$ cat src/rtl/btn_evt_pkg.sv
`default_nettype none
// ============================================================================
// Module      : btn_evt_pkg
// Description : Shared types, code offsets and helpers for btn_evt_sched.
//               BTN_RELEASE_EVT_EN adds the release event kind.
// Revision    : 1.0 - initial release
// ============================================================================
package btn_evt_pkg;

    typedef enum logic [0:0] {
        IDLE = 1'b0,
        SEND = 1'b1
    } state_t;

    localparam logic [7:0] PRESS_OFS = 8'h00;
    localparam logic [7:0] REL_OFS   = 8'h10;
    localparam logic [7:0] LONG_OFS  = 8'h20;

    // Kind index doubles as priority: lower index is served first.
    localparam int KIND_PRESS = 0;
    localparam int KIND_LONG  = 1;
    localparam int KIND_REL   = 2;

`ifdef BTN_RELEASE_EVT_EN
    localparam int N_KIND = 3;
`else
    localparam int N_KIND = 2;
`endif

    function automatic int clog2(input int value);
        int r;
        r = 0;
        while ((1 << r) < value) r = r + 1;
        return r;
    endfunction

endpackage
`default_nettype wire

$ cat src/rtl/btn_evt_track.sv
`default_nettype none
// ============================================================================
// Module      : btn_evt_track
// Description : Per-button edge detect, hold counter and pending event flags.
//               BTN_RELEASE_EVT_EN adds the release flag.
// Revision    : 1.0 - initial release
// ============================================================================
module btn_evt_track
    import btn_evt_pkg::*;
#(
    parameter int LONG_CYC = 10,
    parameter int CNT_W    = 4
) (
    input  logic              clk,
    input  logic              rst,
    input  logic              i_armed,
    input  logic              i_lvl,
    input  logic [N_KIND-1:0] i_clr,
    output logic [N_KIND-1:0] o_pend,
    output logic              o_ovf_evt
);

    logic              r_prev;
    logic [CNT_W-1:0]  r_cnt;
    logic [N_KIND-1:0] r_pend;
    logic [N_KIND-1:0] w_set;

    always_comb begin
        w_set             = '0;
        w_set[KIND_PRESS] = i_armed & i_lvl & ~r_prev;
        w_set[KIND_LONG]  = i_armed & i_lvl & (r_cnt == CNT_W'(LONG_CYC - 1));
`ifdef BTN_RELEASE_EVT_EN
        w_set[KIND_REL]   = i_armed & ~i_lvl & r_prev;
`endif
    end

    always_ff @(posedge clk or posedge rst) begin
        if (rst) begin
            r_prev <= 1'b0;
            r_cnt  <= '0;
            r_pend <= '0;
        end else begin
            r_prev <= i_lvl;
            if (!i_lvl)
                r_cnt <= '0;
            else if (r_cnt != CNT_W'(LONG_CYC))
                r_cnt <= r_cnt + CNT_W'(1);
            // A set in the same cycle as a grant keeps the flag up.
            r_pend <= (r_pend & ~i_clr) | w_set;
        end
    end

    assign o_pend    = r_pend;
    assign o_ovf_evt = |(w_set & r_pend & ~i_clr);

endmodule
`default_nettype wire

$ cat src/rtl/btn_evt_sched.sv
`default_nettype none
// ============================================================================
// Module      : btn_evt_sched
// Description : Round-robin scheduler of button events onto a byte channel.
//               BTN_RELEASE_EVT_EN enables release events.
// Revision    : 1.0 - initial release
// ============================================================================
module btn_evt_sched
    import btn_evt_pkg::*;
#(
    parameter int         N_BTN     = 4,
    parameter int         CLK_HZ    = 50_000_000,
    parameter int         LONG_MS   = 1000,
    parameter logic [7:0] BASE_CODE = 8'h41
) (
    input  logic             clk,
    input  logic             rst,
    input  logic [N_BTN-1:0] btn_lvl,
    input  logic             tx_ready,
    output logic             tx_valid,
    output logic [7:0]       tx_data,
    output logic [N_BTN-1:0] pend,
    output logic             ovf
);

    localparam int c_long_cyc = (CLK_HZ / 1000) * LONG_MS;
    localparam int c_cnt_w    = clog2(c_long_cyc + 1);
    localparam int c_rr_w     = (N_BTN > 1) ? clog2(N_BTN) : 1;

    state_t              r_state;
    state_t              w_state_nxt;
    logic                r_armed;
    logic                r_ovf;
    logic                r_tx_valid;
    logic [7:0]          r_tx_data;
    logic [c_rr_w-1:0]   r_rr;

    logic [N_KIND-1:0]   w_flags [N_BTN];
    logic [N_KIND-1:0]   w_clr   [N_BTN];
    logic [N_BTN-1:0]    w_ovf_evt;
    logic                w_any;
    logic                w_grant;
    logic [c_rr_w-1:0]   w_sel;
    logic [1:0]          w_kind;
    logic [7:0]          w_ofs;
    logic [7:0]          w_code;

    generate
        for (genvar i = 0; i < N_BTN; i++) begin : g_btn
            btn_evt_track #(
                .LONG_CYC (c_long_cyc),
                .CNT_W    (c_cnt_w)
            ) u_track (
                .clk       (clk),
                .rst       (rst),
                .i_armed   (r_armed),
                .i_lvl     (btn_lvl[i]),
                .i_clr     (w_clr[i]),
                .o_pend    (w_flags[i]),
                .o_ovf_evt (w_ovf_evt[i])
            );
            assign pend[i] = |w_flags[i];
        end
    endgenerate

    // Scan starts one past the last winner so every button gets a turn.
    always_comb begin
        int idx;
        idx    = 0;
        w_any  = 1'b0;
        w_sel  = '0;
        w_kind = '0;
        for (int k = 0; k < N_BTN; k++) begin
            idx = int'(r_rr) + 1 + k;
            if (idx >= N_BTN) idx = idx - N_BTN;
            if (!w_any && (|w_flags[idx])) begin
                w_any = 1'b1;
                w_sel = c_rr_w'(idx);
                for (int j = N_KIND - 1; j >= 0; j--)
                    if (w_flags[idx][j]) w_kind = 2'(j);
            end
        end
    end

    always_comb begin
        case (w_kind)
            2'(KIND_LONG): w_ofs = LONG_OFS;
            2'(KIND_REL):  w_ofs = REL_OFS;
            default:       w_ofs = PRESS_OFS;
        endcase
        w_code = BASE_CODE + w_ofs + 8'(w_sel);
    end

    always_comb begin
        w_state_nxt = r_state;
        w_grant     = 1'b0;
        case (r_state)
            IDLE: begin
                if (w_any) begin
                    w_grant     = 1'b1;
                    w_state_nxt = SEND;
                end
            end
            SEND: begin
                if (tx_ready) w_state_nxt = IDLE;
            end
            default: w_state_nxt = IDLE;
        endcase
    end

    always_comb begin
        for (int i = 0; i < N_BTN; i++) begin
            w_clr[i] = '0;
            for (int j = 0; j < N_KIND; j++)
                w_clr[i][j] = w_grant && (w_sel == c_rr_w'(i)) && (w_kind == 2'(j));
        end
    end

    always_ff @(posedge clk or posedge rst) begin
        if (rst)
            r_state <= IDLE;
        else
            r_state <= w_state_nxt;
    end

    always_ff @(posedge clk or posedge rst) begin
        if (rst) begin
            r_armed    <= 1'b0;
            r_ovf      <= 1'b0;
            r_tx_valid <= 1'b0;
            r_tx_data  <= 8'h00;
            r_rr       <= '0;
        end else begin
            r_armed <= 1'b1;
            r_ovf   <= r_ovf | (|w_ovf_evt);
            if (w_grant) begin
                r_tx_valid <= 1'b1;
                r_tx_data  <= w_code;
                r_rr       <= w_sel;
            end else if ((r_state == SEND) && tx_ready) begin
                r_tx_valid <= 1'b0;
            end
        end
    end

    assign tx_valid = r_tx_valid;
    assign tx_data  = r_tx_data;
    assign ovf      = r_ovf;

endmodule
`default_nettype wire
$ cat config.mk
export PLATFORM = ihp-sg13g2
export DESIGN_NAME = btn_evt_sched
export DESIGN_NICKNAME = d
export VERILOG_FILES = /design/src/rtl/btn_evt_pkg.sv /design/src/rtl/btn_evt_track.sv /design/src/rtl/btn_evt_sched.sv
export SDC_FILE = /design/constraint.sdc
export NUM_CORES = 1
export LEC_CHECK = 0
export ABC_AREA = 1
export BUFFER_PORTS_ARGS = -buffer_cell sg13g2_buf_2
export CORE_UTILIZATION = 44
export DETAILED_ROUTE_END_ITERATION = 16
export PLACE_DENSITY = 0.74
export REMOVE_ABC_BUFFERS = 1
export SYNTH_ARGS = -nofsm -noshare
export SYNTH_HDL_FRONTEND = slang
export SYNTH_SLANG_ARGS = --single-unit
export TNS_END_PERCENT = 10
$ cat constraint.sdc
create_clock -name clk -period 3 [get_ports clk]
set_clock_uncertainty 0.1 [all_clocks]
set_input_delay 0.6 -clock clk [delete_from_list [all_inputs] [get_ports clk]]
set_output_delay 0.6 -clock clk [all_outputs]
set_load 0.05 [all_outputs]
* Yosys cells after proc, flatten, opt, wreduce, memory -nomap -nowiden *
Index checks and enable logic that the tools add are counted.

word-level totals
  output and inout bits = 14
  input bits = 7
  register bits after elaboration = 130
  word-level logic and storage cells = 181

operators by class
  multiplexer cells = 51
  eq/ne operators = 17
  bitwise operators = 42
  reduce and logical (&&, ||, !) cells = 31
  magnitude comparators = 8
  add/sub/neg operators = 14

operator list
  operator               number
  $mux 26                8
  $ge 32x3->1 const B    4
  $mux 32                4
  $not 32->32            4
  $add 26x1->26 const B  4
  $eq 26x26->1 const B   4
  $ne 26x26->1 const B   4
  $ge 32x4->1 const B    3
  $sub 32x4->32 const B  3
  $mux 2                 23
  $add 32x2->32 const B  1
  $add 32x3->32 const B  1
  $and 2x2->2            12
  $bmux 2 s2             4
  $logic_and 1x1->1      16
  $reduce_or 2->1        8
  $and 1x1->1            12
  $pmux 6 s2             1
  $mux 1                 10
  $add 7x8->8 const A    1
  $add 8x2->8            1
  $ne 2x1->1 const B     4
  $not 2->2              4
  $or 2x2->2             4
  13 further kinds       23

* Logic depth before layout (Yosys ltp) *
Gate-level depths: netlist of the first run.

  depth after elaboration = 26
  depth in mapped cells = 20
  gate-level depth less buffers = 19

* Cells and area by module *
From an unflattened synthesis of the first run, not the netlist that was laid out.

unflattened totals
  cells, all modules = 883
  area, all modules = 12341.5 sq um

by module, submodules not included
  module         sequential area each (sq um)  cells each  area an instance (sq um)  times used
  btn_evt_track  1420.7                        177         2620.0                    4
  btn_evt_sched  538.9                         175         1861.5                    1

* Worst setup path after synthesis of the first run *
OpenSTA, ideal clock, no wires.

  kind = reg2reg
  start point = reg g_btn[3].u_track.r_cnt[0]
  end point = reg g_btn[3].u_track.r_cnt[25]
  slack = 1.174 ns
  data required time = 2.780 ns
  buffers on the path = 0
  stages on the path, launching flop included = 13
  arrival = 1.606 ns
  library setup time = 0.120 ns
  period minus slack after synthesis = 1.826 ns
  cell sequence = dfrbpq_1 > nand2_2 > nor3_2 > nand4_1 > nor3_2 > nand4_1 > nor3_2 > nand4_1 > nor3_2 > nand3_1 > nor2_2 > nor2_1 > nor2_1

between the ends
  word-level cells in the longest chain between the ends = 3
  elaborated cells between the ends (all ways) = 5
  classes of those cells = 1 x add/sub; 2 x eq/ne; 2 x mux

ends and longest elaborated chain
  element                 RTL line             text
  from (decl)             btn_evt_track.sv:24  logic [CNT_W-1:0] r_cnt;
  from (signal assigned)  btn_evt_track.sv:47  r_cnt <= r_cnt + CNT_W'(1);
  $add 26x1->26           btn_evt_track.sv:47
  $mux 26                 btn_evt_track.sv:46  else if (r_cnt != CNT_W'(LONG_CYC))
  $mux 26                 btn_evt_track.sv:44  if (!i_lvl)

Parallel ways exist; a longest one is shown, timed or not. The select of a mux whose other input is x is not followed.
A chain may end at the register's enable or synchronous reset.

* Worst setup path after layout of the first run *
  start point = reg g_btn[2].u_track.r_cnt[0]
  end point = reg g_btn[2].u_track.r_cnt[25]

between the ends
  word-level cells in the longest chain between the ends = 3
  elaborated cells between the ends (all ways) = 5
  classes of those cells = 1 x add/sub; 2 x eq/ne; 2 x mux

ends and longest elaborated chain
  element                 RTL line
  from (decl)             btn_evt_track.sv:24
  from (signal assigned)  btn_evt_track.sv:47
  $add 26x1->26           btn_evt_track.sv:47
  $mux 26                 btn_evt_track.sv:46
  $mux 26                 btn_evt_track.sv:44

Parallel ways exist; a longest one is shown, timed or not. The select of a mux whose other input is x is not followed.

==> impl_summary.md, run 1 <==
Yosys
For this run, the register share of the synthesized area comes to 0.548. The total of warnings raised by yosys is 1. The distinct cell type count after synthesis is 31. The instance count of the mapped netlist is 762. The cell area that synthesis handed to floorplanning was 11400 um2. After synthesis, the mean cell area works out to 14.9 um2. The total of flip-flops plus latches after synthesis is 127.

Setup path
The largest single stage delay on the critical path is about 0.22 ns. Walking the worst path, the cells encountered are nand2_1 -> nor2b_2 -> nand2_1 -> nor2_2 -> nand2_1 -> nor2b_2 -> nand3_1 -> nor2_1 -> nand2_1 -> nor2_1 -> nand2_2 -> nor3_2 -> nand2_2 -> nor3_2 -> nand3_1 -> nand2_1 -> nor2_1. The critical path capture point type is a flip-flop.

At the worst endpoint, the required time is between 3 and 4 ns. Tracing the worst setup path back leads to its startpoint at g_btn[2].u_track.r_cnt[0]$_DFFE_PP0P_. The largest driver fanout on the critical path is 6. The critical path crosses 17 cells after its start point. The setup path with the least slack is of type reg -> reg. The origin of the critical flop-to-flop path is g_btn[2].u_track.r_cnt[0]$_DFFE_PP0P_.

The family of cells with the greatest summed delay on the critical path is simple AND/OR/NAND/NOR gates. For the worst flop-to-flop path, the logic depth is 17. The type of origin of the critical path is a flip-flop.

The number of buffers and inverters on the critical path is 0. Among all stages on the critical path, the largest delay is contributed by sg13g2_dfrbpq_1. STA puts the critical path data arrival time at approximately 2.3 ns.

Counting stages on the worst path, the most repeated cell is sg13g2_nand2_1.

Global routing
The sum of overflow across all layers after global routing is 0. The first global-routing pass estimated around 29 mm of wire. Entering global routing, the biggest net connects 17 pins. The total global-route track usage is 0.0622.

The number of antenna violations at the first check in global routing is 0. The via count of the first global-routing pass came to 5236.

Clock network
TritonCTS built the clock tree. Counting the buffers created by CTS gives 49. The hold buffer count at cts is 0.

The count of H-tree levels built during CTS is 5. After clock tree synthesis, the clock-pin slew on the worst setup and hold paths is around 0.030 ns. After clock tree synthesis, the repair step resized 0 gates. The tree is rooted in a sg13g2_buf_8. The clock passes through at most 3 buffers.

Buffers added to address setup during post-CTS repair amount to 0. CTS saw roughly 130 sinks. The clock latency on the worst-skew pair is ~0.36 ns.

Placed design
The congestion estimate from routability-driven global placement came to around 0.46. The post-placement setup slack is approximately 0.9 ns. The HPWL after detailed placement is 12.4 mm. The quantity of I/O buffers inserted on ports is 17. The placement-stage cell area is about 12000 um2.

Cells and area
The total non-filler cell area in the finished layout is about 13000 um2. Of the cells placed in the final design, the portion with a size suffix greater than 1 is 0.105. In the layout the commonest cells are sg13g2_nor2_1, sg13g2_dfrbpq_1, sg13g2_inv_1, sg13g2_nor3_1, sg13g2_nand2_1. The layout filler cell count is about 1400. The core occupancy in the finished layout is 0.517. The number of nets at the end of the flow is about 860. The relative area change from synthesis to final layout is 15.9%.

0 antenna diodes ended up in the layout. The most common library cell in the layout ignoring fill and taps is sg13g2_nor2_1.

STA
In the post-route analysis, the smallest setup slack over all paths is 0.892 ns. At the pin with the least slew margin, the transition time is between 0.3 and 0.4 ns. The number of max-fanout violations in the final report is 1.

Setup repair after global routing left no endpoint under its margin. The maximum frequency from static timing analysis is between 400 and 500 MHz. Setup violations remaining at the end of the flow were counted as 0. The final-report hold violation count was 0. The max-slew violation count was 0. In this run the tightest slew margin relative to its limit is 0.847. The final clock period utilization by the worst path is 0.703.

The clock period minus worst slack is between 2 and 2.5 ns.

Floorplan
The die covers 38300 um2. In this run the core area contains between 40 and 50 standard-cell rows. The number of tapcells is 0. After floorplanning, the core was sized to cover between 20000 and 30000 um2. In this run the vertical extent of the chip is 196 um.

The total I/O pin count is 21. The initial cell density of the core is 0.446. The horizontal die dimension is between 150 and 200 um.

Hold path
Along the worst hold path, the cell count comes to 1. The worst hold path startpoint is g_btn[1].u_track.r_cnt[0]$_DFFE_PP0P_. The tightest min-delay check is of the reg -> reg type.

Pwr
IR analysis of the VDD net gives a maximum drop of slightly below 6 mV. After layout, the design draws a total of ~5.5 mW. The cell area power density is between 400 and 500 nW/um2. The leakage power summed over all cells is 844 nW.

Detailed routing
The total iterations of the first detailed-routing run is 4. In this run, the number of DRC markers left after iteration 0 of detailed routing was 173. Across all layers, the routed design uses slightly above 5000 vias. In the routed design, unresolved DRC markers number 0. Dividing the detail-routed via count by the number of cells gives 5.99. After detailed routing, the total wire length is roughly 17 mm.

The average wire length per cell after detail routing is ~20 um. The number of nets with antenna violations after detailed routing is 0.

Outcome
The final reports fail on fanout limit. The run finished, with violations left.

Flow run
The tool flagged a number of max-cap violations equal to 0.
## registers in the layout, indices dropped and copies added, names as in the netlist
register              cells
tx_valid                  1
g_btn.u_track.r_prev      4
ovf                       1
r_armed                   1
r_rr                      2
r_state                   1
tx_data                   5
g_btn.u_track.o_pend      8
g_btn.u_track.r_cnt     104
## cell families after synthesis
kind of cell    Yosys count  synth area share
flops                   127             0.548
xor+xnor                  2           0.00255
compound gates           65            0.0538
simple gates            436             0.328
buf+inv                 130            0.0667
other cells               2           0.00128
## Yosys cell counts
| library cell | instances | area (um2) |
|---|---|---|
| sg13g2_nand2_2 | 4 | 43.5 |
| sg13g2_a21o_1 | 5 | 63.5 |
| sg13g2_and3_1 | 3 | 38.1 |
| sg13g2_nand2_1 | 91 | 660 |
| sg13g2_nor3_1 | 106 | 962 |
| sg13g2_or2_1 | 2 | 18.1 |
| sg13g2_nor2_2 | 6 | 65.3 |
| sg13g2_tielo | 1 | 7.26 |
| sg13g2_buf_8 | 1 | 23.6 |
| sg13g2_nor2_1 | 128 | 929 |
| sg13g2_nor3_2 | 7 | 114 |
| sg13g2_buf_2 | 2 | 18.1 |
| sg13g2_nand3_1 | 23 | 209 |
| sg13g2_buf_1 | 13 | 94.3 |
| sg13g2_xnor2_1 | 1 | 14.5 |
| sg13g2_xor2_1 | 1 | 14.5 |
| sg13g2_nand3b_1 | 4 | 50.8 |
| sg13g2_o21ai_1 | 34 | 308 |
| sg13g2_nor4_1 | 15 | 163 |
| sg13g2_a22oi_1 | 2 | 21.7 |
| sg13g2_nand2b_1 | 6 | 54.4 |
| sg13g2_tiehi | 1 | 7.26 |
| sg13g2_nor2b_1 | 15 | 136 |
| sg13g2_a21oi_1 | 24 | 218 |
| sg13g2_inv_2 | 1 | 7.26 |
| sg13g2_nand4_1 | 16 | 174 |
| sg13g2_and2_1 | 5 | 45.4 |
| sg13g2_nor2b_2 | 4 | 50.8 |
| sg13g2_inv_1 | 113 | 615 |
| sg13g2_dfrbpq_1 | 127 | 6220 |
| sg13g2_and4_1 | 1 | 14.5 |
## final cells by class
cell class,instances,area [um2],area share
repair buffers,53,417,0.0317
clock inverters,1,5.44,0.000413
tie cells,4,29.0,0.00220
multi-input cells,503,4370,0.332
flip-flops and latches,127,6220,0.472
inverters,114,622,0.0473
clock buffers,49,1500,0.114
## through the flow
stage          hold WS, ns  cells  TNS (ns)
3_5_place_dp         0.167    801         0
2_1_floorplan        0.149    748    -10.18
5_1_grt              0.183    851         0
4_1_cts              0.173    851         0
3_3_place_gp         0.163    801         0
6_report             0.170    851         0
## path summary, 6_finish.rpt
| kind | slack, ns | endpoint |
|---|---|---|
| setup reg to reg | 0.89 | g_btn[2].u_track.r_cnt[25]$_DFFE_PP0P_ |
| hold / removal | 0.17 | g_btn[1].u_track.r_cnt[0]$_DFFE_PP0P_ |
| hold reg to reg | 0.17 | g_btn[1].u_track.r_cnt[0]$_DFFE_PP0P_ |
| max in group asynchronous | 1.63 | g_btn[0].u_track.r_cnt[11]$_DFFE_PP0P_ |
| setup / recovery | 0.89 | g_btn[2].u_track.r_cnt[25]$_DFFE_PP0P_ |
| min in group asynchronous | 0.49 | g_btn[1].u_track.r_cnt[6]$_DFFE_PP0P_ |
## power breakdown
part / internal (mW) / total (mW) / switching [mW]
combinational: 0.246 / 0.796 / 0.550
sequential: 2.44 / 2.49 / 0.0518
clock: 1.58 / 2.19 / 0.611
## per-layer routing
layer   track usage  wire [um]
Metal4            0        186
Metal5            0          0
Metal3        0.103       7760
Metal2        0.151       9060
Power figures use the tool's default switching activity.
==> run 2, diff against run 1 <==
PLACE_DENSITY = 0.72   (was 0.74)
clock period = 2.2 ns   (was 3 ns; I/O delays follow)
==> impl_summary.md, run 2 (synthesis results as in run 1) <==
Outcome
The run finished, with violations left. The checks that failed: fanout limit.

Clock network
The count of H-tree levels built during CTS came to 5 (unchanged). The clock slew seen by the registers of the worst setup and hold paths came to 0.02 ns (about the same). The clock sink count is 127 (unchanged). The library cell used as clock root buffer is sg13g2_buf_8.

The TritonCTS clock tree is done. The deepest clock path buffer count was 3 (unchanged). The clock latency on the worst-skew pair is 0.36 ns (about the same).

The clock buffer count from CTS is 49 (unchanged). The hold buffer count at cts is 0 (unchanged).

Floorplan
The area of the die is 38300 um2 (unchanged). The number of tapcells is 0 (unchanged). The die extent in y came to 196 um (unchanged). The initial cell density of the core is 0.446 (unchanged). The horizontal die dimension is 196 um (unchanged). The total I/O pin count is 21 (unchanged). The standard cell core area came to 25500 um2 (unchanged). The row count came to 42 (unchanged).

Setup path
The arrival time at the worst endpoint came to 2.18 ns (-0.08 ns). The setup slack of the worst register-to-register path is 0.15 ns (-0.74 ns). In this run the critical register-to-register path is launched from r_rr[1]$_DFFE_PP0P_. The critical path capture point type is a flip-flop.

The logic depth of the worst register-to-register path was 18 (+1). The worst setup path is launched from a flip-flop. The start-to-end type of the worst setup path is reg -> reg. The endpoint of the worst-slack reg-to-reg timing path is ovf$_DFF_PP0_. The largest driver fanout on the critical path came to 7 (+1). The worst endpoint required time came to 2.34 ns (-0.81 ns).

Global routing
The Metal4 track utilization from global routing is 0 (unchanged). The Metal2 usage in global routing is 0.163 (+0.0120). The global routing stage identified its most utilized layer as Metal2.

The largest net degree at the start of global routing was 17 (unchanged). The number of antenna violations at the first check in global routing was 0 (unchanged). The Metal3 capacity usage during global routing is 0.0989 (-0.00383). The first-pass GRT wire length was 29.7 mm (+1.8%). The total global-route track usage is 0.0637 (+0.00154). The sum of overflow across all layers after global routing was 0 (unchanged). The via count of the first global-routing pass came to 5118 (-2.3%).

Pwr
The clock network fraction of total power is 0.396 (-0.004). The worst-case vdd ir drop is 5.22 mV (-11%). The cell area power density is 566 nW/um2 (+36%). The power after layout is 7.54 mW (+38%). The switching power total is 1.69 mW (+39%). The share of total power consumed by net switching is 0.224 (+0.00205). The leakage power summed over all cells is 830 nW (-1.7%).

The total internal power came to 5.85 mW (+37%). The share of power burned in registers came to 0.451 (-0.004). The combinational share of power is 0.153 (+0.008).

STA
Setup repair after global routing could not meet its margin everywhere. The number of failing setup endpoints in the final timing report is 0 (unchanged). The clock period minus worst slack is 2.05 ns (-0.0621 ns). The relative slew slack was 0.895 (+0.0473). The worst-margin pin slew is 0.265 ns (-0.119 ns). The worst hold slack across all endpoints was 0.101 ns (-0.0689 ns). The number of max-fanout violations in the final report is 1 (unchanged). The maximum frequency from static timing analysis is 489 MHz (+3.0%). The final-report hold violation count is 0 (unchanged). The max-slew violation count is 0 (unchanged). The final clock period utilization by the worst path is 0.930 (+0.227).

Placed design
The final weighted congestion of routability-driven global placement is 0.457 (about the same). The placement-stage cell area is 11700 um2 (+0.40%). The number of cells in the design after placement is 807 (+0.75%). The quantity of I/O buffers inserted on ports is 17 (unchanged). The HPWL after detailed placement is 12.8 mm (+3.4%).

Cells and area
The count of placed standard cells in the final layout, fillers left out is 868 (+2.0%). The library cells used most frequently in the layout, excluding fill and tap cells, are sg13g2_dfrbpq_1, sg13g2_nor2_1, sg13g2_inv_1, sg13g2_nor3_1, sg13g2_nand2_1. The most common library cell in the layout ignoring fill and taps is sg13g2_dfrbpq_1. The register containing the most flip-flops in the final layout is g_btn.u_track.r_cnt. The area growth from synthesis to layout is 17.2%. The share of layout cells above drive strength 1 came to 0.109 (+0.00486).

The core occupancy in the finished layout is 0.523 (+0.00592). The layout filler cell count is 1438 (+1.3%). The total non-filler cell area in the finished layout is 13300 um2 (+1.1%). The number of nets at the end of the flow came to 876 (+2.0%). The antenna diode instance count is 0 (unchanged). The flip-flop count of the largest register after layout is 104 (unchanged).

Detailed routing
The final routed DRC violation total came to 0 (unchanged). The total iterations of the first detailed-routing run was 4 (unchanged). The via count is 5129 (+0.57%). The violation count after the first detailed-routing iteration is 253 (+46%). The total routed wirelength is 17.8 mm (+4.8%).

The number of vias per cell after detailed routing is 5.91 (-1.4%). The average wire length per cell after detail routing is 20.5 um (+2.7%). The number of nets with antenna violations after detailed routing is 0 (unchanged).

Hold path
The hold path depth came to 1 (unchanged). The worst hold path begins at btn_lvl[1]. The worst hold path terminates at g_btn[1].u_track.r_prev$_DFF_PP0_. The tightest min-delay check is of the in -> reg type.

Flow run
The count of maximum capacitance violations was 0 (unchanged).
[run 2: cell count changes in the layout (fill, tap and decap cells not counted)]
| cell | change |
|---|---|
| sg13g2_nor2_2 | +3 |
| sg13g2_buf_1 | +14 |
| sg13g2_buf_2 | +1 |
| sg13g2_buf_4 | +2 |
| sg13g2_nor2_1 | -3 |
[run 2: power groups by stage]
stage	Clock (mW)	Sequential, mW	Combinational [mW]
after global placement	0	3.42	1.08
after detailed placement	0	3.42	1.09
final	2.98	3.40	1.16
after CTS	3.01	3.40	1.10
after floorplan	0	3.50	0.726
after global routing	3.12	3.41	1.27
[run 2: cell type report]
class | instances | area (um2) | area share
flip-flops and latches | 127 | 6220 | 0.467
multi-input cells | 503 | 4380 | 0.329
clock buffers | 49 | 1500 | 0.113
inverters | 114 | 622 | 0.0467
repair buffers | 70 | 557 | 0.0418
tie cells | 4 | 29.0 | 0.00218
clock inverters | 1 | 5.44 | 0.000409
[run 2: stage by stage]
stage               setup WS, ns  TNS [ns]
floorplan                 -0.720    -91.46
global placement           0.176         0
detailed placement        0.0931         0
CTS                       0.0727         0
global route             -0.0500    -0.151
finish                     0.155         0
[run 2: layer usage]
layer	routed length (um)	part of all wire
Metal3	7690	0.43
Metal4	489	0.027
Metal2	9640	0.54
Metal5	0	0
[run 2: critical path, stage by stage (launching register included)]
cell             delay [ns]
sg13g2_dfrbpq_1        0.23
sg13g2_xor2_1          0.28
sg13g2_nand2_1         0.13
sg13g2_o21ai_1         0.08
sg13g2_nor2_1          0.10
sg13g2_nand2_1         0.07
sg13g2_inv_1           0.06
sg13g2_nand2_1         0.05
sg13g2_nor2_1          0.04
sg13g2_nor2b_1         0.08
sg13g2_nand2b_1        0.08
sg13g2_nor2_2          0.10
sg13g2_inv_1           0.09
sg13g2_nor2_1          0.10
sg13g2_nand2_1         0.09
sg13g2_nand3b_1        0.06
sg13g2_nand2_1         0.05
sg13g2_nor2b_1         0.06
sg13g2_nand3_1         0.08
[run 2: worst max path at each step]
stage,depth (start not counted),endpoint,from,slack [ns]
after CTS,17,g_btn[2].u_track.r_cnt[25]$_DFFE_PP0P_,g_btn[2].u_track.r_cnt[0]$_DFFE_PP0P_,0.07
final,18,ovf$_DFF_PP0_,r_rr[1]$_DFFE_PP0P_,0.15
after detailed placement,17,g_btn[2].u_track.r_cnt[25]$_DFFE_PP0P_,g_btn[2].u_track.r_cnt[0]$_DFFE_PP0P_,0.09
after floorplan,1,g_btn[0].u_track.o_pend[0]$_DFF_PP0_,rst,-0.72
after global placement,12,g_btn[3].u_track.r_cnt[22]$_DFFE_PP0P_,g_btn[3].u_track.r_cnt[0]$_DFFE_PP0P_,0.18
after global routing,13,g_btn[3].u_track.r_cnt[22]$_DFFE_PP0P_,g_btn[3].u_track.r_cnt[0]$_DFFE_PP0P_,-0.05
[run 2: timing repair]
action	4_1_cts	5_1_grt
setup buffers	0	11
endpoints found under the setup margin	0	11
gates resized for setup	0	4
==> run 3, diff against run 2 <==
--- a/config.mk
+++ b/config.mk
@@ -12,4 +12,5 @@
 export PLACE_DENSITY = 0.72
 export REMOVE_ABC_BUFFERS = 1
+export SETUP_SLACK_MARGIN = 0.1
 export SYNTH_ARGS = -nofsm -noshare
 export SYNTH_HDL_FRONTEND = slang
==> constraint.sdc (replaced) <==
create_clock -name clk -period 2.2 [get_ports clk]
set_clock_uncertainty 0.1 [all_clocks]
set_input_delay 0.33 -clock clk [delete_from_list [all_inputs] [get_ports clk]]
set_output_delay 0.33 -clock clk [all_outputs]
set_load 0.05 [all_outputs]
==> impl_summary.md, run 3 (synthesis results as in run 1) <==
Global routing
The via count of the first global-routing pass was 5182 (+1.3%). The total global-route track usage was 0.0605 (-0.00324). The number of antenna violations at the first check in global routing is 0 (unchanged).

The largest net degree at the start of global routing is 17 (unchanged). The first-pass GRT wire length is 28.7 mm (-3.6%). The sum of overflow across all layers after global routing was 0 (unchanged).

Clock network
The deepest clock path buffer count came to 3 (unchanged). The clock latency on the worst-skew pair came to 0.36 ns (about the same). The clock buffer count from CTS was 49 (unchanged). The clock sink count was 127 (unchanged). The count of H-tree levels built during CTS is 5 (unchanged).

The library cell used as clock root buffer is sg13g2_buf_8. The clock slew seen by the registers of the worst setup and hold paths was 0.02 ns (about the same). The TritonCTS clock tree is done.

Setup path
The critical path capture point type is a flip-flop. The delay contributed by the slowest stage of the critical path was 0.20 ns (-0.08 ns). Traced cell by cell, the critical path runs through nand2_2 -> nor2b_2 -> nand2_2 -> nor2_2 -> nand2_2 -> nor2b_2 -> nand3_1 -> nor2_2 -> nand2_2 -> nor2_2 -> nand2_2 -> nor3_2 -> nand2_2 -> nor3_2 -> nand3_1 -> nand2_1 -> nor2_1.

The worst endpoint required time is 2.34 ns (about the same). The critical path is of the reg -> reg type. The count of buffer and inverter cells on the critical path was 0 (-2). By instance count, the cell type seen most on the critical path is sg13g2_nand2_2. The worst setup path is launched from a flip-flop.

The slowest stage of the critical path belongs to the cell sg13g2_dfrbpq_1. The logic depth of the worst register-to-register path is 17 (-1). The critical path depth was 17 (-1). The family of cells with the greatest summed delay on the critical path is simple AND/OR/NAND/NOR gates. The largest driver fanout on the critical path was 6 (-1). The arrival time at the worst endpoint is 2.13 ns (-0.05 ns).

Pwr
The cell area power density is 565 nW/um2 (-0.18%). The share of total power consumed by net switching is 0.229 (+0.00502). The leakage power summed over all cells is 825 nW (-0.57%). The share of power burned in registers is 0.442 (-0.009).

The worst-case vdd ir drop is 12.6 mV (+140%). The clock network fraction of total power is 0.389 (-0.007). The power after layout is 7.68 mW (+1.9%).

The combinational share of power is 0.169 (+0.016). The total internal power came to 5.93 mW (+1.3%). The switching power total is 1.76 mW (+4.2%).

Flow run
The count of maximum capacitance violations is 0 (unchanged).

Cells and area
The most common library cell in the layout ignoring fill and taps is sg13g2_dfrbpq_1. In the layout the commonest cells are sg13g2_dfrbpq_1, sg13g2_nor2_1, sg13g2_inv_1, sg13g2_nor3_1, sg13g2_nand2_1. The number of nets at the end of the flow is 900 (+2.7%). The antenna diode instance count is 0 (unchanged). The core occupancy in the finished layout came to 0.534 (+0.0111). The layout filler cell count is 1384 (-3.8%). The area growth from synthesis to layout is 19.7%. More flip-flops sit in one register than any other, and that register is g_btn.u_track.r_cnt. The share of layout cells above drive strength 1 is 0.135 (+0.0251). The flip-flop count of the largest register after layout is 104 (unchanged).

Detailed routing
The average wire length per cell after detail routing is 19.7 um (-4.2%). The final routed DRC violation total is 0 (unchanged). The number of vias per cell after detailed routing is 5.80 (-1.9%). The total iterations of the first detailed-routing run is 4 (unchanged). The violation count after the first detailed-routing iteration was 221 (-13%). The number of nets with antenna violations after detailed routing is 0 (unchanged). The total routed wirelength was 17.5 mm (-1.5%). The via count is 5170 (+0.80%).

Placed design
The final weighted congestion of routability-driven global placement is 0.458 (+0.15%). The HPWL after detailed placement was 12.6 mm (-2.1%). The quantity of I/O buffers inserted on ports came to 17 (unchanged).

Outcome
The checks that failed: fanout limit. The flow ran to the end, but the final reports show violations.

Hold path
The path type of the worst min-delay path is in -> reg. The hold path depth is 1 (unchanged).

Floorplan
The area of the die came to 38300 um2 (unchanged). The die extent in y came to 196 um (unchanged). The number of tapcells was 0 (unchanged).

The horizontal die dimension is 196 um (unchanged). The row count is 42 (unchanged). The standard cell core area is 25500 um2 (unchanged).

The initial cell density of the core is 0.446 (unchanged). The total I/O pin count is 21 (unchanged).

STA
The worst-margin pin slew came to 0.271 ns (+0.00673 ns). The relative slew slack is 0.892 (-0.00268). The final-report hold violation count is 0 (unchanged).

The number of max-fanout violations in the final report is 1 (unchanged). Setup repair after global routing could not meet its margin everywhere. The number of failing setup endpoints in the final timing report was 0 (unchanged). The worst hold slack across all endpoints is 0.0274 ns (-0.0738 ns). The final clock period utilization by the worst path was 0.904 (-0.0261). The clock period minus worst slack is 1.99 ns (-0.0575 ns). The maximum frequency from static timing analysis is 503 MHz (+2.9%). The max-slew violation count is 0 (unchanged).
-- run 3: changes by cell type in the layout (fill, tap and decap cells not counted), moves of 4 or more --
cell and change:
sg13g2_nand2_1 -11, sg13g2_nand2_2 +11, sg13g2_buf_1 +19, sg13g2_nor2_2 +4, sg13g2_nor2_1 -4
-- run 3: layer usage --
metal	part of all wire	routed length (um)	vias to the layer above	GRT usage
Metal1	-	-	2835	-
Metal2	0.55	9620	2284	0.148
Metal5	0	0	-	0
Metal4	0.012	213	0	0
Metal3	0.44	7710	51	0.0991
-- run 3: power groups by stage --
stage          clock (mW)  combinational, mW  sequential (mW)
2_1_floorplan           0              0.726             3.50
5_1_grt              3.12               1.43             3.41
4_1_cts              3.01               1.09             3.40
6_report             2.99               1.30             3.40
3_5_place_dp            0               1.08             3.42
3_3_place_gp            0               1.08             3.42
-- run 3: final cells by class --
cell class,count,area [um2],share of cell area
tie,4,29.0,0.00213
multi-input combinational,503,4450,0.327
clock inverter,1,5.44,0.000400
sequential,127,6230,0.458
clock buffer,49,1500,0.111
timing repair buffer,94,757,0.0556
inverter,114,628,0.0462
-- run 3: what timing repair did --
item,in CTS,in global routing
endpoints found under the setup margin,1,24
hold endpoints to repair,4,0
setup buffers,0,31
gates resized for setup,1,28
pin swaps,0,18
hold buffers,3,0
-- run 3: final timing paths --
path | startpoint | end | slack [ns]
hold / removal | btn_lvl[2] | g_btn[2].u_track.r_prev$_DFF_PP0_ | 0.03
setup reg to reg | g_btn[2].u_track.r_cnt[1]$_DFFE_PP0P_ | g_btn[2].u_track.r_cnt[25]$_DFFE_PP0P_ | 0.21
max in group asynchronous | rst | g_btn[2].u_track.r_cnt[18]$_DFFE_PP0P_ | 1.20
setup / recovery | g_btn[2].u_track.r_cnt[1]$_DFFE_PP0P_ | g_btn[2].u_track.r_cnt[25]$_DFFE_PP0P_ | 0.21
min in group asynchronous | rst | g_btn[1].u_track.r_cnt[4]$_DFFE_PP0P_ | 0.19
hold reg to reg | g_btn[0].u_track.r_cnt[0]$_DFFE_PP0P_ | g_btn[0].u_track.r_cnt[0]$_DFFE_PP0P_ | 0.17
-- run 3: worst reg2reg max path, stage delays in order, from the launching register on --
cell             delay (ns)
sg13g2_dfrbpq_1        0.20
sg13g2_nand2_2         0.07
sg13g2_nor2b_2         0.08
sg13g2_nand2_2         0.07
sg13g2_nor2_2          0.09
sg13g2_nand2_2         0.06
sg13g2_nor2b_2         0.11
sg13g2_nand3_1         0.15
sg13g2_nor2_2          0.10
sg13g2_nand2_2         0.07
sg13g2_nor2_2          0.09
sg13g2_nand2_2         0.08
sg13g2_nor3_2          0.13
sg13g2_nand2_2         0.10
sg13g2_nor3_2          0.17
sg13g2_nand3_1         0.12
sg13g2_nand2_1         0.05
sg13g2_nor2_1          0.03
-- run 3: per-stage QoR --
step | TNS (ns) | setup slack [ns] | std cells | area [um2]
floorplan | -77.49 | -0.610 | 748 | 11200
global placement | 0 | 0.144 | 808 | 11700
detailed placement | 0 | 0.114 | 808 | 11700
CTS | 0 | 0.118 | 861 | 13300
global route | 0 | 0.0539 | 892 | 13600
finish | 0 | 0.212 | 892 | 13600
